==> src/rtl/uart_rx_ext_if.sv <==
// Receiver bundle: serial line and ack into the receiver, held word plus status out.
interface uart_rx_ext_if #(
  parameter int DATA_BITS = 8
);
  logic                 uart_rx;
  logic                 rx_ack;
  logic                 rx_valid;
  logic [DATA_BITS-1:0] rx_data;
  logic                 parity_err;
  logic                 frame_err;
  logic                 overrun;

  modport slave  (input  uart_rx, rx_ack,
                  output rx_valid, rx_data, parity_err, frame_err, overrun);
  modport master (output uart_rx, rx_ack,
                  input  rx_valid, rx_data, parity_err, frame_err, overrun);
endinterface

==> src/rtl/uart_rx_ext.sv <==
// Oversampling UART receiver: 2-flop synchroniser, 3-sample majority per bit,
// false-start rejection, parity/framing/overrun flags and a valid/ack output register.
module uart_rx_ext #(
  parameter int DATA_BITS  = 8,
  parameter int OVERSAMPLE = 16,
  parameter int PARITY     = 0,
  parameter int STOP_BITS  = 1
) (
  input  logic         bot_clk,
  input  logic         reset,
  uart_rx_ext_if.slave rx
);
  localparam int M  = OVERSAMPLE / 2;
  localparam int TW = $clog2(OVERSAMPLE);
  localparam int BW = $clog2(DATA_BITS + 1);
  localparam logic [TW-1:0] T_LO  = TW'(M - 1);
  localparam logic [TW-1:0] T_MID = TW'(M);
  localparam logic [TW-1:0] T_HI  = TW'(M + 1);
  localparam logic [TW-1:0] T_END = TW'(OVERSAMPLE - 1);

  typedef enum logic [2:0] {S_IDLE, S_START, S_DATA, S_PAR, S_STOP, S_BRK} state_t;

  typedef struct packed {
    logic [DATA_BITS-1:0] data;
    logic                 perr;
    logic                 ferr;
  } rx_word_t;

  // Synchroniser. sync_fill marks when rxs carries a genuine line sample rather
  // than its reset value, so a line held low through reset never arms.
  logic       rx_meta, rxs, rxs_d, armed;
  logic [1:0] sync_fill;

  always_ff @(posedge bot_clk or negedge reset)
    if (!reset) begin
      rx_meta   <= 1'b1;
      rxs       <= 1'b1;
      rxs_d     <= 1'b1;
      sync_fill <= '0;
      armed     <= 1'b0;
    end else begin
      rx_meta   <= rx.uart_rx;
      rxs       <= rx_meta;
      rxs_d     <= rxs;
      sync_fill <= {sync_fill[0], 1'b1};
      if (sync_fill[1] && rxs) armed <= 1'b1;
    end

  state_t               state;
  logic [TW-1:0]        tick;
  logic                 s0, s1, maj;
  logic                 decide, wrap, done;
  logic [BW-1:0]        bit_cnt;
  logic [DATA_BITS-1:0] shreg;
  logic                 par_acc, perr_q, ferr_q;
  rx_word_t             word, held;
  logic                 valid_q, ovr_q;

  assign maj    = (s0 & s1) | (s0 & rxs) | (s1 & rxs);
  assign decide = (tick == T_HI);
  assign wrap   = (tick == T_END);
  // Frame ends at the decision point of the last stop bit, not at its end.
  assign done   = (state == S_STOP) && decide && (bit_cnt == BW'(STOP_BITS - 1));
  assign word   = {shreg, perr_q, ferr_q | ~maj};

  always_ff @(posedge bot_clk or negedge reset)
    if (!reset) begin
      state   <= S_IDLE;
      tick    <= '0;
      s0      <= 1'b1;
      s1      <= 1'b1;
      bit_cnt <= '0;
      shreg   <= '0;
      par_acc <= 1'b0;
      perr_q  <= 1'b0;
      ferr_q  <= 1'b0;
    end else begin
      tick <= wrap ? '0 : tick + 1'b1;
      if (tick == T_LO)  s0 <= rxs;
      if (tick == T_MID) s1 <= rxs;
      case (state)
        S_IDLE: begin
          tick <= '0;
          // the detect cycle itself is tick 0 of the start bit
          if (armed && rxs_d && !rxs) begin
            state <= S_START;
            tick  <= TW'(1);
          end
        end
        S_START: begin
          if (decide && maj) begin
            state <= S_IDLE;
          end else if (wrap) begin
            state   <= S_DATA;
            bit_cnt <= '0;
            par_acc <= 1'b0;
            perr_q  <= 1'b0;
            ferr_q  <= 1'b0;
          end
        end
        S_DATA: begin
          if (decide) begin
            shreg   <= {maj, shreg[DATA_BITS-1:1]};
            par_acc <= par_acc ^ maj;
            bit_cnt <= bit_cnt + 1'b1;
          end
          if (wrap && bit_cnt == BW'(DATA_BITS)) begin
            state   <= (PARITY != 0) ? S_PAR : S_STOP;
            bit_cnt <= '0;
          end
        end
        S_PAR: begin
          if (decide) perr_q <= (PARITY == 1) ? ~(par_acc ^ maj) : (par_acc ^ maj);
          if (wrap) state <= S_STOP;
        end
        S_STOP: begin
          if (decide) begin
            if (!maj) ferr_q <= 1'b1;
            if (bit_cnt == BW'(STOP_BITS - 1)) begin
              state <= maj ? S_IDLE : S_BRK;
              tick  <= '0;
            end else begin
              bit_cnt <= bit_cnt + 1'b1;
            end
          end
        end
        S_BRK: begin
          tick <= '0;
          if (rxs) state <= S_IDLE;
        end
        default: state <= S_IDLE;
      endcase
    end

  // Output register: newest word always wins; ack clears flags but keeps data.
  always_ff @(posedge bot_clk or negedge reset)
    if (!reset) begin
      held    <= '0;
      valid_q <= 1'b0;
      ovr_q   <= 1'b0;
    end else if (done) begin
      held    <= word;
      valid_q <= 1'b1;
      ovr_q   <= valid_q & ~rx.rx_ack;
    end else if (valid_q && rx.rx_ack) begin
      valid_q   <= 1'b0;
      ovr_q     <= 1'b0;
      held.perr <= 1'b0;
      held.ferr <= 1'b0;
    end

  assign rx.rx_valid   = valid_q;
  assign rx.rx_data    = held.data;
  assign rx.parity_err = held.perr;
  assign rx.frame_err  = held.ferr;
  assign rx.overrun    = ovr_q;
endmodule

==> src/flat_wrapper.sv <==
// flat-port wrapper written by rule: the top's interface ports become plain ports
module uart_rx_ext_flat 
#(
  parameter int DATA_BITS  = 8,
  parameter int OVERSAMPLE = 16,
  parameter int PARITY     = 0,
  parameter int STOP_BITS  = 1
)
  (bot_clk, reset, rx_uart_rx, rx_rx_ack, rx_rx_valid, rx_rx_data, rx_parity_err, rx_frame_err, rx_overrun);
  uart_rx_ext_if #(.DATA_BITS(DATA_BITS)) rx_i ();
  input  logic bot_clk;
  input  logic reset;
  input wire logic [$bits(rx_i.uart_rx)-1:0] rx_uart_rx;
  input wire logic [$bits(rx_i.rx_ack)-1:0] rx_rx_ack;
  output wire logic [$bits(rx_i.rx_valid)-1:0] rx_rx_valid;
  output wire logic [$bits(rx_i.rx_data)-1:0] rx_rx_data;
  output wire logic [$bits(rx_i.parity_err)-1:0] rx_parity_err;
  output wire logic [$bits(rx_i.frame_err)-1:0] rx_frame_err;
  output wire logic [$bits(rx_i.overrun)-1:0] rx_overrun;
  assign rx_i.uart_rx = rx_uart_rx;
  assign rx_i.rx_ack = rx_rx_ack;
  assign rx_rx_valid = rx_i.rx_valid;
  assign rx_rx_data = rx_i.rx_data;
  assign rx_parity_err = rx_i.parity_err;
  assign rx_frame_err = rx_i.frame_err;
  assign rx_overrun = rx_i.overrun;
  uart_rx_ext #(.DATA_BITS(DATA_BITS), .OVERSAMPLE(OVERSAMPLE), .PARITY(PARITY), .STOP_BITS(STOP_BITS)) u_core (.bot_clk(bot_clk), .reset(reset), .rx(rx_i));
endmodule
==> config.mk <==
export PLATFORM = asap7
export DESIGN_NAME = uart_rx_ext_flat
export DESIGN_NICKNAME = d
export VERILOG_FILES = /design/src/rtl/uart_rx_ext_if.sv /design/src/rtl/uart_rx_ext.sv /design/src/flat_wrapper.sv
export SDC_FILE = /design/constraint.sdc
export NUM_CORES = 1
export LEC_CHECK = 0
export BUFFER_PORTS_ARGS = -buffer_cell BUFx2_ASAP7_75t_R
export CAP_MARGIN = 30
export CORE_MARGIN = 1
export CORE_UTILIZATION = 30
export CORNER = BC
export DETAILED_ROUTE_END_ITERATION = 10
export GPL_TIMING_DRIVEN = 1
export HOLD_SLACK_MARGIN = 10.0
export PLACE_DENSITY = 0.51
export SKIP_LAST_GASP = 1
export SYNTH_ARGS = -nofsm -noshare
export SYNTH_HDL_FRONTEND = slang
export SYNTH_SLANG_ARGS = --single-unit
==> constraint.sdc <==
# times in ps, capacitances in fF
create_clock -name bot_clk -period 300 [get_ports bot_clk]
set_input_delay 15 -clock bot_clk [delete_from_list [all_inputs] [get_ports bot_clk]]
set_output_delay 15 -clock bot_clk [all_outputs]
set_load 2 [all_outputs]
==> impl_metrics.py, run 1 <==
metrics = {
    "global_routing": {
        "grt_pass1_wl_um": 897,
        "global_route.usage.total": 0.0448,
        "remaining_global_route_overflow": 0,
        "grt_pass1_vias": 1942,
        "maximum_number_of_pins_on_one_net_before_global_route_repair": 43,
    },
    "timing": {
        "max_slew_margin": 0.540,
        "post-route-min-period_ps": 239,
        "report.final.slew_viol_count": 0,
        "hold_ws_ps": 13.9,
        "fin_worst_skew_ps": 3.50,
        "final_worst_slack_ps": 60.6,
        "max_clock_freq_mhz": 4180,
        "rsz0062_at_grt": "false",
        "setup_viol": 0,
        "period_share": 0.798,
        "worst-slew-pin-transition_ps": 147,
        "hold_viol": 0,
        "setup_total_negative_slack_ps": 0,
    },
    "worst_setup_path": {
        "critical_path.slowest_cell": "DFFASRHQNx1_ASAP7_75t_R",
        "arrival_ps": 266,
        "critical_path.max_fanout": 19,
        "crit_path_start_kind": "register",
        "data_required_time_of_the_worst_path_ps": 327,
        "critical_path.endpoint_type": "register",
        "crit_type": "register to register",
        "cp_cell_sequence": "NOR2x1, AND2x2, AND3x1, OR3x1, OAI21x1",
        "r2r.worst_path.cells": 5,
        "worst_path_largest_cell_delay_ps": 68,
    },
    "logic_synthesis": {
        "most_area_hungry_cell_type_in_the_yosys_netlist": "DFFASRHQNx1_ASAP7_75t_R",
        "synth.lib_cells_used.distinct": 37,
        "synth_warnings": 1,
        "post_synth_inst_count": 213,
        "post_synthesis_sequential_element_count": 42,
        "leading_cell_types_by_total_area_after_synthesis": "DFFASRHQNx1_ASAP7_75t_R 50%, NAND2x1_ASAP7_75t_R 5.2%, OA21x2_ASAP7_75t_R 4.1%",
        "postSynthAreaPerCell_um2": 0.151,
        "cell_area_after_synthesis_um2": 32.1,
        "yosysSeqAreaShare": 0.497,
        "synth.top_cell.area_share": 0.497,
    },
    "cts": {
        "clock_tree.htree_level_count": 2,
        "tritoncts": "done",
        "post_cts.repair.setup_buffers": 0,
        "clk_root_buffer_cell": "BUFx2_ASAP7_75t_R",
        "clk_sinks": 42,
        "cts_hold_repair.buffers": 8,
        "cts_made_buffers": 5,
        "clk-insertion-delay-late_ps": 40,
        "cts-resized-gates": 0,
        "clk_pin_slew_ps": 28,
        "cts_buffer_depth": 2,
    },
    "die": {
        "fp.dieW_um": 12.3,
        "floorplan.core_area_um2": 102,
        "die-height_um": 12.3,
        "io_pins": 16,
        "area_enclosed_by_the_die_boundary_um2": 152,
        "rows": 37,
        "initial_utilization": 0.313,
    },
    "placed_design": {
        "gp_routability_congestion": 0.525,
        "hpwl_um": 374,
        "count_of_input_and_output_buffers": 15,
        "post-place-ws_ps": 66.0,
        "placed_cell_count": 336,
    },
    "power": {
        "vdd_drop_max_mv": 3.57,
        "total_leakage_power_nw": 17.4,
        "pwr_density_cell_nw_per_um2": 16900,
    },
    "final_layout": {
        "relative_area_change_from_synthesis_to_final_layout_pct": 16.6,
        "final_layout_size_suffix_gt1_frac": 0.251,
        "final_net_count": 282,
        "instances_no_fill": 353,
        "num_antenna_cells": 0,
        "num-fill-cells": 526,
    },
    "flow_run": {
        "maxcap_violations": 0,
    },
    "worst_hold_path": {
        "hold-path-cell-count": 5,
        "hold_path_class": "input pin to register",
    },
    "drt": {
        "drt_drc_violations_left": 0,
        "detail_route.vias_per_cell": 5.85,
        "route.antenna.remaining_nets": 0,
        "routed-via-count": 2066,
        "postRouteWirelength_um": 526,
        "detail_route.first_pass.iterations": 3,
        "wire_per_inst_um": 1.49,
        "initialDrtViolationCount": 46,
    },
    "status": {
        "status": "finished, final reports clean",
    },
}
==> per-stage QoR <==
step | utilization | power (mW) | instance area [um^2]
after global placement | 0.353 | 0.533 | 36.1
after detailed placement | 0.353 | 0.533 | 36.1
after global routing | 0.365 | 0.659 | 37.4
after CTS | 0.364 | 0.636 | 37.3
after floorplan | - | 0.512 | 33.9
final | 0.365 | 0.631 | 37.4
==> cells in the mapped netlist <==
master	instances
AO22x1_ASAP7_75t_R	1
AND4x2_ASAP7_75t_R	2
OAI21x1_ASAP7_75t_R	7
AND2x2_ASAP7_75t_R	6
BUFx8_ASAP7_75t_R	2
TIEHIx1_ASAP7_75t_R	1
OR3x2_ASAP7_75t_R	2
AO21x1_ASAP7_75t_R	15
AOI21x1_ASAP7_75t_R	9
OR4x2_ASAP7_75t_R	1
AND3x1_ASAP7_75t_R	15
NOR2x1_ASAP7_75t_R	7
NAND3x1_ASAP7_75t_R	2
OA21x2_ASAP7_75t_R	13
XOR2x2_ASAP7_75t_R	1
AO32x1_ASAP7_75t_R	3
AND5x1_ASAP7_75t_R	1
INVx1_ASAP7_75t_R	29
OR5x1_ASAP7_75t_R	2
OR4x1_ASAP7_75t_R	2
AO211x2_ASAP7_75t_R	2
BUFx3_ASAP7_75t_R	1
OA211x2_ASAP7_75t_R	2
AND4x1_ASAP7_75t_R	3
BUFx6f_ASAP7_75t_R	3
NAND2x1_ASAP7_75t_R	19
OR3x4_ASAP7_75t_R	2
XNOR2x2_ASAP7_75t_R	1
BUFx2_ASAP7_75t_R	3
OR2x2_ASAP7_75t_R	1
DFFASRHQNx1_ASAP7_75t_R	42
OAI22x1_ASAP7_75t_R	1
OR2x4_ASAP7_75t_R	3
MAJx2_ASAP7_75t_R	1
AOI22x1_ASAP7_75t_R	2
AOI211x1_ASAP7_75t_R	1
OR3x1_ASAP7_75t_R	5
==> placed cells by master, fill, tap and decap left out, types with 6 or more instances in the layout <==
master | synthesis | routed
NAND2x1_ASAP7_75t_R | 19 | 19
AOI21x1_ASAP7_75t_R | 9 | 9
AO21x1_ASAP7_75t_R | 15 | 15
OAI21x1_ASAP7_75t_R | 7 | 7
BUFx2_ASAP7_75t_R | 3 | 31
TIEHIx1_ASAP7_75t_R | 1 | 43
AND2x2_ASAP7_75t_R | 6 | 6
AND3x1_ASAP7_75t_R | 15 | 15
INVx1_ASAP7_75t_R | 29 | 29
OA21x2_ASAP7_75t_R | 13 | 13
NOR2x1_ASAP7_75t_R | 7 | 7
DFFASRHQNx1_ASAP7_75t_R | 42 | 42
==> flip-flops by register name, summed over array words and instances, names as in the netlist, 2 cells and up <==
register,flops
u_core.state,3
u_core.bit_cnt,4
u_core.shreg,8
u_core.sync_fill,2
u_core.tick,4
u_core.rx.rx_data,8
==> final timing paths <==
kind                                startpoint  slack [ps]              endpoint
setup / recovery                u_core.tick[0]          61  u_core.rx.parity_err
hold / removal                       rx_rx_ack          14    u_core.rx.rx_valid
setup reg to reg                u_core.tick[0]          61  u_core.rx.parity_err
hold reg to reg            u_core.sync_fill[0]          31   u_core.sync_fill[1]
max in group asynchronous                reset         217             u_core.s0
min in group asynchronous                reset          16  u_core.rx.rx_data[5]
==> area by class of cell <==
type	count	area (um^2)	share of cell area
inverters	29	1.27	0.0339
well taps	74	2.16	0.0577
multi-input cells	132	13.7	0.367
flip-flops and latches	42	15.9	0.426
tie cells	43	1.88	0.0503
repair buffers	25	1.84	0.0491
clock inverters	1	0.0729	0.00195
clock buffers	7	0.510	0.0137
==> report_power, final <==
group          switching [mW]  internal, mW
Combinational           0.148         0.135
Sequential             0.0466         0.200
Clock                  0.0684        0.0330
==> logic make-up (layout without fill, tap and decap cells) <==
group / after synthesis / after routing / synth area share
buffers and inverters: 38 / 62 / 0.0737
AND/OR/NAND/NOR: 73 / 73 / 0.218
adder cells (fa/ha/maj): 1 / 1 / 0.00409
other: 1 / 43 / 0.00136
AO/OA/AOI/OAI: 56 / 56 / 0.196
flip-flops: 42 / 42 / 0.497
XOR/XNOR: 2 / 2 / 0.0100
==> metal layers <==
| metal | routed length (um) | track usage |
|---|---|---|
| M5 | 7 | 0.00847 |
| M2 | 231 | 0.108 |
| M7 | 0 | 0 |
| M6 | 0 | 0 |
| M3 | 255 | 0.0879 |
| M4 | 31 | 0.0151 |
==> critical path: cells and delay by family (launching register included) <==
family	cells	cell delay (ps)
simple gates	4	147
compound gates	1	6
flops	1	68
Note: power is estimated with default switching activity, not from simulation.
==> inputs of run 2 (changes only) <==
- clock period: 300 -> 245 ps (I/O delays scaled with it)
==> run 2 against run 1 <==
Net effect: sequential cell count is the same; register-to-register slack lost 28 ps; global-route usage grew 0.30 points; cell area grew 3.7%; clock skew grew 1.8 ps; utilization grew 1.4 points; combinational power grew 34%; sequential share of layout area shrank 1.5 points; setup slack lost 28 ps; first-iteration DRC count grew 17%; die area is the same; clock power grew 42%; largest cell class unchanged; largest power group unchanged.
==> impl_metrics.py, run 2 (same netlist as run 1, synthesis figures left out) <==
metrics = {
    "timing": {
        "period_share": 0.866,
        "max_slew_margin": 0.732,
        "max_clock_freq_mhz": 4710,
        "hold_viol": 0,
        "final_worst_slack_ps": 32.9,
        "setup_viol": 0,
        "worst-slew-pin-transition_ps": 85.8,
        "rsz0062_at_grt": "false",
        "report.final.slew_viol_count": 0,
        "post-route-min-period_ps": 212,
        "hold_ws_ps": 11.8,
        "setup_total_negative_slack_ps": 0,
        "fin_worst_skew_ps": 5.32,
    },
    "flow_run": {
        "maxcap_violations": 0,
    },
    "worst_setup_path": {
        "crit_path_start_kind": "register",
        "arrival_ps": 238,
        "critical_path.endpoint_type": "register",
        "data_required_time_of_the_worst_path_ps": 271,
        "crit_type": "register to register",
        "critical_path.max_fanout": 9,
    },
    "die": {
        "area_enclosed_by_the_die_boundary_um2": 152,
        "initial_utilization": 0.313,
        "die-height_um": 12.3,
        "rows": 37,
        "fp.dieW_um": 12.3,
        "floorplan.core_area_um2": 102,
        "io_pins": 16,
    },
    "cts": {
        "clk_root_buffer_cell": "BUFx2_ASAP7_75t_R",
        "post_cts.repair.setup_buffers": 0,
        "clk-insertion-delay-late_ps": 41,
        "clk_sinks": 42,
        "clock_tree.htree_level_count": 2,
        "cts-resized-gates": 0,
        "clk_pin_slew_ps": 28,
        "cts_hold_repair.buffers": 13,
        "cts_buffer_depth": 2,
        "cts_made_buffers": 5,
        "tritoncts": "done",
    },
    "final_layout": {
        "instances_no_fill": 368,
        "final_cell_mix": "43 x TIEHIx1_ASAP7_75t_R, 42 x DFFASRHQNx1_ASAP7_75t_R, 34 x BUFx2_ASAP7_75t_R",
        "num-fill-cells": 527,
        "layout.cells.most_common": "TIEHIx1_ASAP7_75t_R",
        "num_antenna_cells": 0,
        "relative_area_change_from_synthesis_to_final_layout_pct": 20.9,
        "final_layout_size_suffix_gt1_frac": 0.289,
        "final_net_count": 297,
    },
    "power": {
        "pwr_density_cell_nw_per_um2": 20900,
        "clkPwrFrac": 0.176,
        "sequentialPowerShare": 0.358,
        "net_switching_power_of_the_design_mw": 0.331,
        "comb_power_share": 0.466,
        "total_leakage_power_nw": 18.9,
        "intPower_mw": 0.481,
        "netSwitchingFraction": 0.407,
        "vdd_drop_max_mv": 4.83,
    },
    "worst_hold_path": {
        "hold_path_class": "input pin to async pin",
    },
    "global_routing": {
        "grt.m3_usage": 0.0942,
        "remaining_global_route_overflow": 0,
        "grt.busiest_layer": "M2",
        "grt_pass1_wl_um": 936,
        "global_route.usage.m2": 0.114,
        "global_route.usage.total": 0.0479,
        "gr-usage-m4": 0.0169,
        "maximum_number_of_pins_on_one_net_before_global_route_repair": 24,
        "grt_pass1_vias": 2016,
    },
    "placed_design": {
        "post-place-ws_ps": 36.9,
        "placed_cell_count": 347,
        "count_of_input_and_output_buffers": 15,
        "gp_routability_congestion": 0.535,
        "hpwl_um": 402,
    },
    "drt": {
        "routed-via-count": 2184,
        "detail_route.first_pass.iterations": 2,
        "detail_route.vias_per_cell": 5.93,
        "initialDrtViolationCount": 54,
        "drt_drc_violations_left": 0,
        "postRouteWirelength_um": 562,
        "route.antenna.remaining_nets": 0,
        "wire_per_inst_um": 1.53,
    },
    "status": {
        "status": "finished, final reports clean",
    },
}
run 2: cell count changes in the layout (fill, tap and decap cells not counted):
| cell | delta |
|---|---|
| BUFx3_ASAP7_75t_R | +11 |
| BUFx2_ASAP7_75t_R | +3 |
| BUFx8_ASAP7_75t_R | +1 |
| INVx3_ASAP7_75t_R | -1 |
| INVx5_ASAP7_75t_R | +1 |
run 2: path summary, 6_finish.rpt:
check / slack, ps / endpoint / from / cells past startpoint
min: 12 / u_core.s0 / reset / 5
min in group bot_clk: 16 / u_core.rx_meta / rx_uart_rx / 5
min reg2reg: 31 / u_core.sync_fill[1] / u_core.sync_fill[0] / 1
max reg2reg: 33 / u_core.bit_cnt[3] / u_core.state[2] / 5
max in group asynchronous: 169 / u_core.rxs_d / reset / 5
max: 33 / u_core.bit_cnt[3] / u_core.state[2] / 5
run 2: layout make-up:
cell class	count	area, um^2	area share
Inverter	29	1.27	0.0327
Clock inverter	1	0.102	0.00263
Clock buffer	7	0.612	0.0158
Timing Repair Buffer	40	3.09	0.0797
Tap cell	74	2.16	0.0557
Tie cell	43	1.88	0.0485
Multi-Input combinational cell	132	13.7	0.354
Sequential cell	42	15.9	0.411
run 2: power groups by stage:
stage               Sequential [mW]  Combinational [mW]  Clock, mW
finish                        0.291               0.378      0.143
floorplan                     0.281               0.346          0
detailed placement            0.297               0.373          0
global route                  0.295               0.396      0.154
global placement              0.297               0.373          0
CTS                           0.291               0.378      0.146
run 2: metal layers:
layer  share of wire  wire (um)
M2              0.44        245
M3              0.49        273
M7                 0          0
M5             0.011          6
M4             0.066         37
M6                 0          0
run 2: critical path: stages (launching register included):
cell                     delay, ps
DFFASRHQNx1_ASAP7_75t_R         68
INVx1_ASAP7_75t_R               25
AND3x1_ASAP7_75t_R              32
AO21x1_ASAP7_75t_R              27
AO211x2_ASAP7_75t_R             27
AO32x1_ASAP7_75t_R              18
run 2: per-stage QoR:
| stage | power (mW) | utilization | area, um^2 |
|---|---|---|---|
| floorplan | 0.627 | - | 33.9 |
| global placement | 0.670 | 0.362 | 37.1 |
| detailed placement | 0.670 | 0.362 | 37.1 |
| CTS | 0.815 | 0.378 | 38.8 |
| global route | 0.845 | 0.378 | 38.8 |
| finish | 0.812 | 0.378 | 38.8 |
